`src/rtl/div_seq.sv`:
```
// Iterative RV32M divider sequencer: restoring division through an external shared adder, one quotient bit per cycle.
// Latency: 1 + WIDTH + [neg a] + [neg b] + [fix] cycles from accept to resp_valid; divide-by-zero and overflow take 1 cycle.
// Backpressure: holds the result in DONE until resp_ready; req_ready is low whenever not IDLE.
package div_seq_pkg;
    typedef enum logic [1:0] {
        ADDER_ADD = 2'd0,
        ADDER_SUB = 2'd1
    } adderOp_t;
endpackage

module div_seq
    import div_seq_pkg::*;
#(
    parameter int WIDTH = 32
) (
    input  logic             clk,
    input  logic             rst,
    input  logic             flush,
    input  logic             req_valid,
    output logic             req_ready,
    input  logic [1:0]       req_op,
    input  logic [WIDTH-1:0] req_a,
    input  logic [WIDTH-1:0] req_b,
    output logic             resp_valid,
    input  logic             resp_ready,
    output logic [WIDTH-1:0] resp_data,
    output logic             busy,
    output adderOp_t         add_op,
    output logic [WIDTH-1:0] add_a,
    output logic [WIDTH-1:0] add_b,
    input  logic [WIDTH-1:0] add_out,
    input  logic             add_cout
);

    localparam int CW = $clog2(WIDTH);
    localparam logic [WIDTH-1:0] INT_MIN = {1'b1, {(WIDTH-1){1'b0}}};

    typedef enum logic [2:0] {
        S_IDLE,
        S_NEG_A,
        S_NEG_B,
        S_ITER,
        S_FIX,
        S_DONE
    } state_t;

    state_t           state;
    logic             op_rem;
    logic             sq;
    logic             sr;
    logic             neg_b;
    logic [WIDTH-1:0] q;
    logic [WIDTH-1:0] rem;
    logic [WIDTH-1:0] dvs;
    logic [CW-1:0]    cnt;

    logic             a_neg;
    logic             b_neg;
    logic             div_zero;
    logic             ovf;
    logic [WIDTH-1:0] p;
    logic             take;
    logic [WIDTH-1:0] q_nxt;
    logic [WIDTH-1:0] rem_nxt;
    logic             need_fix;

    // Unsigned ops treat both operands as non-negative.
    assign a_neg    = ~req_op[0] & req_a[WIDTH-1];
    assign b_neg    = ~req_op[0] & req_b[WIDTH-1];
    assign div_zero = (req_b == '0);
    assign ovf      = ~req_op[0] & (req_a == INT_MIN) & (&req_b);

    // A set rem msb means the shifted partial remainder already exceeds any divisor.
    assign p        = {rem[WIDTH-2:0], q[WIDTH-1]};
    assign take     = rem[WIDTH-1] | ~add_cout;
    assign q_nxt    = {q[WIDTH-2:0], take};
    assign rem_nxt  = take ? add_out : p;
    assign need_fix = op_rem ? sr : sq;

    always_comb begin
        add_op = ADDER_ADD;
        add_a  = '0;
        add_b  = '0;
        case (state)
            S_NEG_A: begin
                add_op = ADDER_SUB;
                add_b  = q;
            end
            S_NEG_B: begin
                add_op = ADDER_SUB;
                add_b  = dvs;
            end
            S_ITER: begin
                add_op = ADDER_SUB;
                add_a  = p;
                add_b  = dvs;
            end
            S_FIX: begin
                add_op = ADDER_SUB;
                add_b  = op_rem ? rem : q;
            end
            default: ;
        endcase
    end

    always_ff @(posedge clk) begin
        if (rst) begin
            state      <= S_IDLE;
            req_ready  <= 1'b1;
            resp_valid <= 1'b0;
            resp_data  <= '0;
            busy       <= 1'b0;
            op_rem     <= 1'b0;
            sq         <= 1'b0;
            sr         <= 1'b0;
            neg_b      <= 1'b0;
            q          <= '0;
            rem        <= '0;
            dvs        <= '0;
            cnt        <= '0;
        end else if (flush) begin
            state      <= S_IDLE;
            req_ready  <= 1'b1;
            resp_valid <= 1'b0;
            busy       <= 1'b0;
        end else begin
            case (state)
                S_IDLE: begin
                    if (req_valid) begin
                        op_rem    <= req_op[1];
                        sq        <= a_neg ^ b_neg;
                        sr        <= a_neg;
                        neg_b     <= b_neg;
                        q         <= req_a;
                        dvs       <= req_b;
                        rem       <= '0;
                        cnt       <= CW'(WIDTH - 1);
                        req_ready <= 1'b0;
                        busy      <= 1'b1;
                        if (div_zero) begin
                            resp_data  <= req_op[1] ? req_a : '1;
                            resp_valid <= 1'b1;
                            state      <= S_DONE;
                        end else if (ovf) begin
                            resp_data  <= req_op[1] ? '0 : INT_MIN;
                            resp_valid <= 1'b1;
                            state      <= S_DONE;
                        end else if (a_neg) begin
                            state <= S_NEG_A;
                        end else if (b_neg) begin
                            state <= S_NEG_B;
                        end else begin
                            state <= S_ITER;
                        end
                    end
                end
                S_NEG_A: begin
                    q     <= add_out;
                    state <= neg_b ? S_NEG_B : S_ITER;
                end
                S_NEG_B: begin
                    dvs   <= add_out;
                    state <= S_ITER;
                end
                S_ITER: begin
                    q   <= q_nxt;
                    rem <= rem_nxt;
                    if (cnt == '0) begin
                        if (need_fix) begin
                            state <= S_FIX;
                        end else begin
                            resp_data  <= op_rem ? rem_nxt : q_nxt;
                            resp_valid <= 1'b1;
                            state      <= S_DONE;
                        end
                    end else begin
                        cnt <= cnt - CW'(1);
                    end
                end
                S_FIX: begin
                    resp_data  <= add_out;
                    resp_valid <= 1'b1;
                    state      <= S_DONE;
                end
                S_DONE: begin
                    if (resp_ready) begin
                        resp_valid <= 1'b0;
                        req_ready  <= 1'b1;
                        busy       <= 1'b0;
                        state      <= S_IDLE;
                    end
                end
                default: begin
                    state      <= S_IDLE;
                    req_ready  <= 1'b1;
                    resp_valid <= 1'b0;
                    busy       <= 1'b0;
                end
            endcase
        end
    end

endmodule
```
`config.mk`:
```
export PLATFORM = ihp-sg13g2
export DESIGN_NAME = div_seq
export DESIGN_NICKNAME = d
export VERILOG_FILES = /design/src/rtl/div_seq.sv
export SDC_FILE = /design/constraint.sdc
export NUM_CORES = 1
export LEC_CHECK = 0
export BUFFER_PORTS_ARGS = -buffer_cell sg13g2_buf_2
export CAP_MARGIN = 5
export CORE_ASPECT_RATIO = 0.75
export CORE_MARGIN = 20
export CORE_UTILIZATION = 30
export DETAILED_ROUTE_END_ITERATION = 16
export HOLD_SLACK_MARGIN = 0.15
export PLACE_DENSITY = 0.44
export REMOVE_ABC_BUFFERS = 1
export SYNTH_ARGS = -nofsm -noshare
export SYNTH_HDL_FRONTEND = slang
export SYNTH_SLANG_ARGS = --single-unit
```
`constraint.sdc`:
```
create_clock -name clk -period 3.2 [get_ports clk]
set_input_delay 0.64 -clock clk [delete_from_list [all_inputs] [get_ports clk]]
set_output_delay 0.64 -clock clk [all_outputs]
set_load 0.03 [all_outputs]
```
Yosys cells after proc, flatten, opt, wreduce, memory -nomap -nowiden

Index checks and enable logic that the tools add are counted.

Add/sub/neg operators: 1
Equal/unequal tests: 12
Muxes and demuxes: 46
Bitwise operators: 11
Reductions and logical operators: 21

Operator list:

| kind                                                                   | count |
|---|---|
| 32-bit 2-to-1 mux                                                      | 14 |
| 32-bit one-hot mux with 3 select lines                                 | 3 |
| 32-bit one-hot mux with 2 select lines                                 | 2 |
| 32-bit equality test (second input constant)                           | 1 |
| 32-bit zero test                                                       | 1 |
| 32-bit AND reduction                                                   | 1 |
| 3-bit one-hot mux with 6 select lines                                  | 1 |
| 3-bit AND reduction                                                    | 6 |
| 3-bit 2-to-1 mux                                                       | 5 |
| 1-bit 2-to-1 mux                                                       | 14 |
| 6-bit AND reduction                                                    | 2 |
| 5-bit 2-to-1 mux                                                       | 2 |
| 2-bit inequality test (second input constant)                          | 5 |
| 5-bit one-hot mux with 2 select lines                                  | 1 |
| 3-bit by 2-bit equality test with 1-bit output (second input constant) | 2 |
| 3-bit equality test (second input constant)                            | 2 |
| 1-bit one-hot mux with 3 select lines                                  | 2 |
| 3-bit nonzero test                                                     | 2 |
| 2-bit OR reduction                                                     | 3 |
| 5-bit zero test                                                        | 1 |
| 1-bit inverter                                                         | 5 |
| 1-bit one-hot mux with 5 select lines                                  | 1 |
| 5-bit by 1-bit subtractor with 5-bit output (second input constant)    | 1 |
| 1-bit bitwise AND                                                      | 4 |
| 9 further kinds                                                        | 10 |

Bits in registers: 143
Input port bits: 104
Output and inout bits: 101
Word-level logic and storage cells: 104

Longest topological paths before layout

Gate-level depths: netlist (run 1).

Depth in word-level cells: 8
Depth in mapped cells: 11
Gate-level depth less buffers: 6

Least setup slack after synthesis (run 1)

Ideal clock, no wire load.

Path type: input-to-reg
From: in req_b[6]
To: reg resp_data[13]
Library setup time: 0.122 ns
Data arrival time: 1.681 ns
Data required time: 3.078 ns
Slack: 1.397 ns
Stages on the path: 8
Path buffers: 2
Path through: nand4_1 > nor4_1 > nand4_1 > nor4_2 > a21o_1 > buf_4 > buf_8 > mux2_1

Word-level cells in the longest chain between the ends: 4
Elaborated cells on any way between the ends: 8
Classes of those cells: eq/ne (1); mux (3); bitwise (1); reduce/logical (3)

RTL lines:

| item                                                                                           | line    | source |
|---|---|---|
| start, declared                                                                                | 23      | `input logic [WIDTH-1:0] req_b,` |
| 32-bit AND reduction / 32-bit zero test (equally long branches)                                | 71, 70  |  |
| 1-bit bitwise AND / 32-bit 2-to-1 mux (equally long branches)                                  | 71, 140 |  |
| 3-bit inequality test (no line) / 32-bit 2-to-1 mux (equally long branches)                    | n/a     |  |
| 6-bit AND reduction (no line) / 32-bit one-hot mux with 3 select lines (equally long branches) | n/a     |  |
| end signal, assigned                                                                           | 141     | `resp_data <= req_op[1] ? req_a : '1;` |
| end signal, assigned                                                                           | 145     | `resp_data <= req_op[1] ? '0 : INT_MIN;` |
| end signal, assigned                                                                           | 172     | `resp_data <= op_rem ? rem_nxt : q_nxt;` |
| end, declared                                                                                  | 26      | `output logic [WIDTH-1:0] resp_data,` |

Parallel ways exist; a longest one is shown, timed or not. The select of a mux whose other input is x is not followed.
A chain may end at the register's enable or synchronous reset.

Worst setup path after layout (run 1)

From: reg state[1]
To: out add_b[22]

Word-level cells in the longest chain between the ends: 3
Elaborated cells on any way between the ends: 6
Classes of those cells: eq/ne (4); mux (1); reduce/logical (1)

RTL lines:

| item                                           | line | source |
|---|---|---|
| start, declared                                | 47   | `state_t state;` |
| start signal, assigned                         | 159  | `state <= neg_b ? S_NEG_B : S_ITER;` |
| 3-bit by 2-bit equality test with 1-bit output | 84   | `case (state)` |
| 2-bit OR reduction (no line)                   | n/a  |  |
| 32-bit one-hot mux with 3 select lines *       | 84   |  |
| end, declared                                  | 30   | `output logic [WIDTH-1:0] add_b,` |

Mark *: on every way between the ends. The rest lies on a longest branch, timed or not.

==> results.sh, run 1 <==
export IMPL_status="finished with violations"
export IMPL_failed_checks="fanout limit"
export IMPL_core_area_mm2=0.0587
export IMPL_place_detailed_hpwl_um=48900
export IMPL_initial_core_util_pct=30.6
export IMPL_grt_pass1_vias=10535
export IMPL_tns_ps=0
export IMPL_synth_cell_types=35
export IMPL_cts_setup_buffers=0
export IMPL_synth_cell_area_mm2=0.0180
export IMPL_viasPerCell=5.95
export IMPL_syn_instance_count=1185
export IMPL_required_ps=2560
export IMPL_core_rowCount=55
export IMPL_drc=0
export IMPL_grt_pass1_wl_um=85600
export IMPL_grt_max_degree=17
export IMPL_grt_usage_pct=9.68
export IMPL_die_area_mm2=0.0812
export IMPL_drt_initial_drc_count=404
export IMPL_taps=0
export IMPL_hp_class="register to register"
export IMPL_ys_seq_area_share_pct=39.0
export IMPL_grt_remaining_overflow=0
export IMPL_highest_layer="Metal4"
export IMPL_critical_path_endpoint_type="primary output"
export IMPL_synth_warnings=1
export IMPL_routed_wl_um=60000
export IMPL_cp_max_fo=8
export IMPL_drive_gt1_share_pct=18.5
export IMPL_postRouteAntennaNets=0
export IMPL_cap_violations=0
export IMPL_wl_per_cell_um=37.0
export IMPL_clkLatencyLatePin_ps=290
export IMPL_synth_comb_area_leader="simple AND/OR/NAND/NOR gates"
export IMPL_firstDrtPassIters=4
export IMPL_wl_metal4_um=1010
export IMPL_hold_buffers=0
export IMPL_hold_viol_final=0
export IMPL_relSlewSlack_pct=77.9
export IMPL_area_growth_pct=28.6
export IMPL_root_buffer="buf_16"
export IMPL_rsz0062_at_grt="no"
export IMPL_final_max_slew_viol_count=0
export IMPL_path_class="register to primary output"
export IMPL_die_w_um=323
export IMPL_holdWs_ps=300
export IMPL_vias=9667
export IMPL_power_density_mw_per_mm2=271
export IMPL_fmax_mhz=364
export IMPL_ys_flop_type="dfrbpq_1"
export IMPL_cts_tree="built"
export IMPL_clock_path_buffers=3
export IMPL_clock_skew_ps=5.83
export IMPL_ioPinCount=205
export IMPL_finalSetupViolations=0
export IMPL_synth_compound_area_share_pct=13.3
export IMPL_post_route_period_util_pct=85.8
export IMPL_ys_ff_latch=143
export IMPL_wl_metal2_um=28600
export IMPL_syn_avg_cell_area_um2=15.2
export IMPL_place_congestion=0.526
export IMPL_vdd_drop_max_v=0.00604
export IMPL_p_leak_uw=2.33
export IMPL_cts_max_level=5
export IMPL_antennaDiodeCount=0
export IMPL_cts_resized=0
export IMPL_worst_ep_arrival_time_ps=2100
export IMPL_cts_clk_slew_worst_paths_ps=20
export IMPL_io_buffers=203
export IMPL_drv_fanout=1
export IMPL_grt_antenna_before_repair=0
export IMPL_final_cell_mix="207 x buf_2, 180 x nor2_1, 158 x mux2_1, 143 x dfrbpq_1, 143 x tiehi"
export IMPL_start_kind="register"
export IMPL_die_h_um=252
export IMPL_wl_metal3_um=30400
export IMPL_synthMuxAreaShare_pct=16.0
export IMPL_synth_simple_area_share_pct=24.9
export IMPL_cts_buffers=49
export IMPL_synth_xor_area_share_pct=0.323
export IMPL_min_period_ps=2740
export IMPL_layout_nets=1715
export IMPL_cts_sinks=143
export IMPL_worst_slew_pin_slew_ps=554
export IMPL_final_common_cell="buf_2"
==> path summary, 6_finish.rpt <==
check                               from   endpoint  slack, ps  cells after the start
worst max-delay path            state[1]  add_b[22]        460                      8
worst min-delay path                  sq         sq        300                      2
worst max register to register  state[0]     rem[6]        830                      8
worst min register to register        sq         sq        300                      2
==> sequential cells by signal, summed over array words and instances, names as in the netlist <==
| register | cells |
|---|---|
| rem | 32 |
| sq | 1 |
| q | 32 |
| state | 3 |
| neg_b | 1 |
| sr | 1 |
| op_rem | 1 |
| resp_valid | 1 |
| cnt | 5 |
| req_ready | 1 |
| dvs | 32 |
| resp_data | 32 |
| busy | 1 |
==> final cells by class <==
type,instances,area (um2)
clock buffer,49,2220
clock inverter,15,81.6
fill,3843,35600
inverter,10,56.2
multi-input combinational,919,9790
sequential,143,7010
tie,144,1050
timing repair buffer,344,2900
==> power by group <==
part,internal [uW],switching (uW),total (uW)
clock network,2230,858,3090
registers,2520,40.5,2560
logic,235,378,613
total,4980,1280,6260
==> per-layer routing <==
layer   global-route usage [%]  vias to the layer above
Metal5                       0                        -
Metal4                   0.160                        0
Metal3                    17.6                      133
Metal2                    21.3                     4571
Metal1                       -                     4963
==> kinds of logic (layout without fill, tap and decap cells) <==
group                  Yosys count  count (layout)
XOR/XNOR                         4               4
other                            2             144
flip-flops                     143             143
multiplexers                   158             158
AND/OR/NAND/NOR                528             528
AO/OA/AOI/OAI                  229             229
buffers and inverters          121             418
==> Yosys cell counts, types with 3 or more instances <==
master	instances	area, um2
a21o_1	3	38.1
nand3b_1	4	50.8
buf_1	86	624
nor2_1	180	1310
buf_4	4	58.1
a22oi_1	65	705
nor2b_1	39	354
mux2_1	158	2870
o21ai_1	41	372
nor3_1	70	635
and2_1	40	363
buf_8	15	354
nand4_1	10	109
a221oi_1	4	58.1
nand2b_1	9	81.6
nand2_1	109	791
nor4_1	12	131
buf_2	6	54.4
inv_1	9	49.0
a21oi_1	86	780
a21oi_2	30	435
nand3_1	37	336
dfrbpq_1	143	7010
nor4_2	10	218
xnor2_1	3	43.5
==> critical path: stages (launching register included) <==
cell	delay, ps
dfrbpq_1	250
nor2_2	150
and2_1	280
and2_1	170
buf_1	300
buf_1	310
a22oi_1	130
nand2_1	80
buf_2	130
==> metrics by stage <==
step,setup WS (ps),util (%),total power (uW),instances,area (um2)
after floorplan,-400,-,2910,1216,17900
after global placement,605,35.4,3190,1560,20800
after detailed placement,552,35.4,3190,1560,20800
after CTS,426,39.4,6270,1624,23100
after global routing,309,39.4,6430,1624,23100
final,455,39.4,6260,1624,23100
Note: power is estimated with default switching activity, not from simulation.
==> run 2: changes to the inputs <==
BUFFER_PORTS_ARGS = -buffer_cell sg13g2_buf_4   (was -buffer_cell sg13g2_buf_2)
HOLD_SLACK_MARGIN = 0.06   (was 0.15)
==> run 2 against run 1 <==
  * Sequential power about the same
  * Global-route usage rose by 0.14 points
  * The run still ends with fanout limit unresolved
  * Largest cell class unchanged
  * Sequential cell count unchanged
==> results.sh, run 2 (same netlist as run 1, synthesis figures left out) <==
export IMPL_ioPinCount=205
export IMPL_fmax_mhz=380
export IMPL_fill_cells=3727
export IMPL_worst_ep_arrival_time_ps=1990
export IMPL_holdWs_ps=304
export IMPL_grt_pass1_wl_um=86900
export IMPL_clkLatencyLatePin_ps=290
export IMPL_regArea_mm2=0.00701
export IMPL_cts_setup_buffers=0
export IMPL_drt_initial_drc_count=458
export IMPL_failed_checks="fanout limit"
export IMPL_power_density_mw_per_mm2=260
export IMPL_cts_max_level=5
export IMPL_p_int_uw=5020
export IMPL_grt_usage_pct=9.83
export IMPL_core_area_mm2=0.0587
export IMPL_fin_area_mm2=0.0242
export IMPL_drc=0
export IMPL_cts_tree="built"
export IMPL_grt_pass1_vias=10462
export IMPL_firstDrtPassIters=4
export IMPL_hold_viol_final=0
export IMPL_clock_skew_ps=4.22
export IMPL_start_kind="register"
export IMPL_switching_share_pct=20.1
export IMPL_drive_gt1_share_pct=19.0
export IMPL_die_area_mm2=0.0812
export IMPL_min_period_ps=2630
export IMPL_path_class="register to primary output"
export IMPL_final_cells=1617
export IMPL_taps=0
export IMPL_p_comb_share_pct=10.4
export IMPL_seqPwrFrac_pct=40.7
export IMPL_grt_remaining_overflow=0
export IMPL_cts_clk_slew_worst_paths_ps=20
export IMPL_hp_class="register to register"
export IMPL_root_buffer="buf_16"
export IMPL_antennaDiodeCount=0
export IMPL_cp_max_fo=8
export IMPL_place_congestion=0.524
export IMPL_cap_violations=0
export IMPL_dp_cells=1553
export IMPL_drv_fanout=1
export IMPL_io_buffers=203
export IMPL_final_common_cell="buf_4"
export IMPL_hold_buffers=0
export IMPL_vdd_drop_max_v=0.00518
export IMPL_final_cell_mix="205 x buf_4, 180 x nor2_1, 158 x mux2_1, 143 x dfrbpq_1, 143 x tiehi"
export IMPL_viasPerCell=6.05
export IMPL_final_core_util_pct=41.2
export IMPL_layout_nets=1708
export IMPL_grt_max_degree=17
export IMPL_multi_input_area_mm2=0.00979
export IMPL_p_leak_uw=2.30
export IMPL_area_growth_pct=34.6
export IMPL_vias=9781
export IMPL_switching_power_uw=1270
export IMPL_critical_path_endpoint_type="primary output"
export IMPL_die_h_um=252
export IMPL_postRouteAntennaNets=0
export IMPL_place_detailed_hpwl_um=49200
export IMPL_cts_buffers=49
export IMPL_finalSetupViolations=0
export IMPL_initial_core_util_pct=30.6
export IMPL_relSlewSlack_pct=74.8
export IMPL_clock_path_buffers=3
export IMPL_wl_per_cell_um=37.8
export IMPL_place_area_mm2=0.0219
export IMPL_rsz0062_at_grt="no"
export IMPL_routed_wl_um=61200
export IMPL_grt_antenna_before_repair=0
export IMPL_required_ps=2560
export IMPL_cts_sinks=143
export IMPL_worst_slew_pin_slew_ps=631
export IMPL_final_max_slew_viol_count=0
export IMPL_post_route_period_util_pct=82.3
export IMPL_cts_resized=0
export IMPL_status="finished with violations"
export IMPL_die_w_um=323
export IMPL_pwr_share_clk_pct=48.9
export IMPL_core_rowCount=55
==> run 2: cell count changes in the layout (fill, tap and decap cells not counted), sizes merged <==
cell  before  now
buf      393  386
==> run 2: per-layer routing <==
metal   vias to the layer above  wire length [um]  GRT usage (%)
Metal5                        -                 4              0
Metal4                        2              1180         0.0428
Metal3                      147             30600           17.8
Metal2                     4654             29400           21.8
Metal1                     4978                 -              -
==> run 2: area by class of cell <==
class / count / share of cell area (%)
clock buffer: 49 / 9.20
clock inverter: 15 / 0.338
inverter: 10 / 0.233
multi-input combinational: 919 / 40.5
sequential: 143 / 29.0
tie: 144 / 4.32
timing repair buffer: 337 / 16.4
==> run 2: through the flow <==
stage          TNS (ps)  power, uW  setup WS [ps]
2_1_floorplan    -27400       2910           -400
3_3_place_gp          0       3230            666
3_5_place_dp          0       3230            648
4_1_cts               0       6300            508
5_1_grt               0       6460            379
6_report              0       6290            567
==> run 2: critical path, stage by stage (launching register included) <==
cell and delay (ps):
dfrbpq_1 220, nor2_2 150, and2_1 300, and2_1 370, buf_1 290, a22oi_1 160
nand2_1 80, buf_4 120
==> run 2: final timing paths <==
check	startpoint	endpoint	slack [ps]	depth (start not counted)
worst min register to register	sq	sq	300	2
worst max register to register	state[1]	resp_data[20]	910	10
worst min-delay path	sq	sq	300	2
worst max-delay path	state[0]	add_b[19]	570	7
==> run 2: power groups by stage <==
stage | combinational [uW] | sequential (uW) | clock [uW]
after detailed placement | 652 | 2580 | 0
final | 655 | 2560 | 3070
after global routing | 718 | 2570 | 3180
after floorplan | 332 | 2570 | 0
after CTS | 655 | 2560 | 3090
after global placement | 655 | 2580 | 0
==> run 3: changes to the inputs <==
PLACE_DENSITY = 0.46   (was 0.44)
clock period = 2.4 ns   (was 3.2 ns; I/O delays follow)
==> run 3 against run 2 <==
  * The run still ends with fanout limit unresolved
  * Routed wire length fell by 1.0%
  * Combinational power rose by 35%
  * Via count rose by 0.61%
  * Critical path depth rose by 2
  * Setup slack got worse by 390 ps
  * Sequential share of layout area fell by 0.26 points
  * Utilization rose by 0.37 points
  * Die area did not move
  * Critical path type unchanged
  * Critical endpoint is now add_b[11]
  * Largest cell class unchanged
  * Highest routed layer is now Metal4
==> results.sh, run 3 (same netlist as run 1, synthesis figures left out) <==
export IMPL_status="finished with violations"
export IMPL_failed_checks="fanout limit"
export IMPL_rsz0062_at_grt="no"
export IMPL_critical_path_endpoint_type="primary output"
export IMPL_required_ps=1920
export IMPL_core_area_mm2=0.0587
export IMPL_routed_wl_um=60600
export IMPL_r2r_slack_ps=490
export IMPL_timing_rr_end="resp_data[14]"
export IMPL_tns_ps=0
export IMPL_grt_max_degree=17
export IMPL_min_from="resp_valid"
export IMPL_antennaDiodeCount=0
export IMPL_root_buffer="buf_16"
export IMPL_setup_ws_ps=174
export IMPL_clock_skew_ps=7.03
export IMPL_fmax_mhz=449
export IMPL_die_h_um=252
export IMPL_start_kind="register"
export IMPL_multi_input_area_mm2=0.00979
export IMPL_worst_ep_arrival_time_ps=1750
export IMPL_firstDrtPassIters=5
export IMPL_r2r_cells=9
export IMPL_clkLatencyLatePin_ps=290
export IMPL_cts_setup_buffers=0
export IMPL_grt_pass1_wl_um=86500
export IMPL_place_detailed_hpwl_um=49300
export IMPL_grt_remaining_overflow=0
export IMPL_finalSetupViolations=0
export IMPL_hold_buffers=0
export IMPL_final_max_slew_viol_count=0
export IMPL_viasPerCell=6.01
export IMPL_place_congestion=0.536
export IMPL_wl_per_cell_um=37.0
export IMPL_post_route_period_util_pct=92.7
export IMPL_cts_sinks=143
export IMPL_final_common_cell="buf_4"
export IMPL_drive_gt1_share_pct=19.8
export IMPL_relSlewSlack_pct=80.1
export IMPL_vias=9841
export IMPL_cp_max_fo=8
export IMPL_worst_slew_pin_slew_ps=500
export IMPL_cts_clk_slew_worst_paths_ps=20
export IMPL_final_cell_mix="206 x buf_4, 180 x nor2_1, 158 x mux2_1, 143 x dfrbpq_1, 143 x tiehi"
export IMPL_min_to="resp_valid"
export IMPL_layout_nets=1729
export IMPL_io_buffers=203
export IMPL_die_w_um=323
export IMPL_clock_path_buffers=3
export IMPL_area_growth_pct=35.8
export IMPL_die_area_mm2=0.0812
export IMPL_drc=0
export IMPL_cts_max_level=5
export IMPL_hp_class="register to register"
export IMPL_initial_core_util_pct=30.6
export IMPL_core_rowCount=55
export IMPL_ioPinCount=205
export IMPL_power_density_mw_per_mm2=344
export IMPL_cts_buffers=49
export IMPL_drv_fanout=1
export IMPL_fill_cells=3705
export IMPL_cap_violations=0
export IMPL_cts_tree="built"
export IMPL_grt_usage_pct=9.76
export IMPL_hold_viol_final=0
export IMPL_worstReg2RegStart="state[1]"
export IMPL_min_period_ps=2230
export IMPL_grt_antenna_before_repair=0
export IMPL_path_class="register to primary output"
export IMPL_grt_pass1_vias=10578
export IMPL_min_path_cells=2
export IMPL_postRouteAntennaNets=0
export IMPL_pre_cts_ws_ps=139
export IMPL_taps=0
export IMPL_p_leak_uw=2.29
export IMPL_regArea_mm2=0.00701
export IMPL_drt_initial_drc_count=468
export IMPL_vdd_drop_max_v=0.00880
## run 3: cell count changes in the layout (fill, tap and decap cells not counted)
cell and change:
buf_8 +2, and2_1 -2, and2_2 +2, buf_1 +6, buf_4 +1, buf_2 +12
## run 3: worst max-delay path: stages, from the launching register on
cell and delay, ps:
dfrbpq_1 210, buf_2 150, inv_1 110, or3_1 150, a21oi_1 160, buf_1 210
buf_2 180, nand2_1 70, nand2_1 80, buf_4 140
## run 3: metal layers
| metal | vias up | routed length [um] | global-route usage [%] |
|---|---|---|---|
| Metal1 | 4994 | - | - |
| Metal2 | 4630 | 28700 | 21.6 |
| Metal3 | 217 | 30400 | 17.7 |
| Metal4 | 0 | 1420 | 0.0481 |
| Metal5 | - | 0 | 0 |
## run 3: metrics by stage
| stage | util [%] | hold WS (ps) | total power [uW] | std cells | instance area, um2 |
|---|---|---|---|---|---|
| detailed placement | 37.6 | 303 | 4310 | 1574 | 22100 |
| floorplan | - | 271 | 3880 | 1216 | 17900 |
| global placement | 37.6 | 292 | 4310 | 1574 | 22100 |
| finish | 41.6 | 307 | 8380 | 1638 | 24400 |
| global route | 41.6 | 326 | 8620 | 1638 | 24400 |
| CTS | 41.5 | 309 | 8400 | 1638 | 24400 |
## run 3: repair_timing
action / 4_1_cts / 5_1_grt
endpoints found under the setup margin: 1 / 44
hold endpoints to repair: 0 / 0
resized for setup: 1 / 7
## run 3: worst max path at each step
stage | slack, ps | endpoint | from
global route | 30 | add_b[9] | state[1]
CTS | 7 | add_b[27] | state[2]
finish | 170 | add_b[11] | state[2]
global placement | 160 | resp_data[7] | req_b[31]
floorplan | -1200 | rem[0] | state[1]
detailed placement | 140 | resp_data[7] | req_b[2]
## run 3: cell type report
class                           instances  area share, %
Multi-Input combinational cell        919           40.2
Sequential cell                       143           28.7
Timing Repair Buffer                  358           17.1
Clock buffer                           49           9.11
Tie cell                              144           4.29
Clock inverter                         15          0.335
Inverter                               10          0.231
## run 3: power breakdown
| group | total (uW) | internal, uW | switching [uW] |
|---|---|---|---|
| logic | 884 | 370 | 514 |
| registers | 3410 | 3360 | 53.3 |
| clock network | 4090 | 2970 | 1110 |
| total | 8380 | 6700 | 1680 |
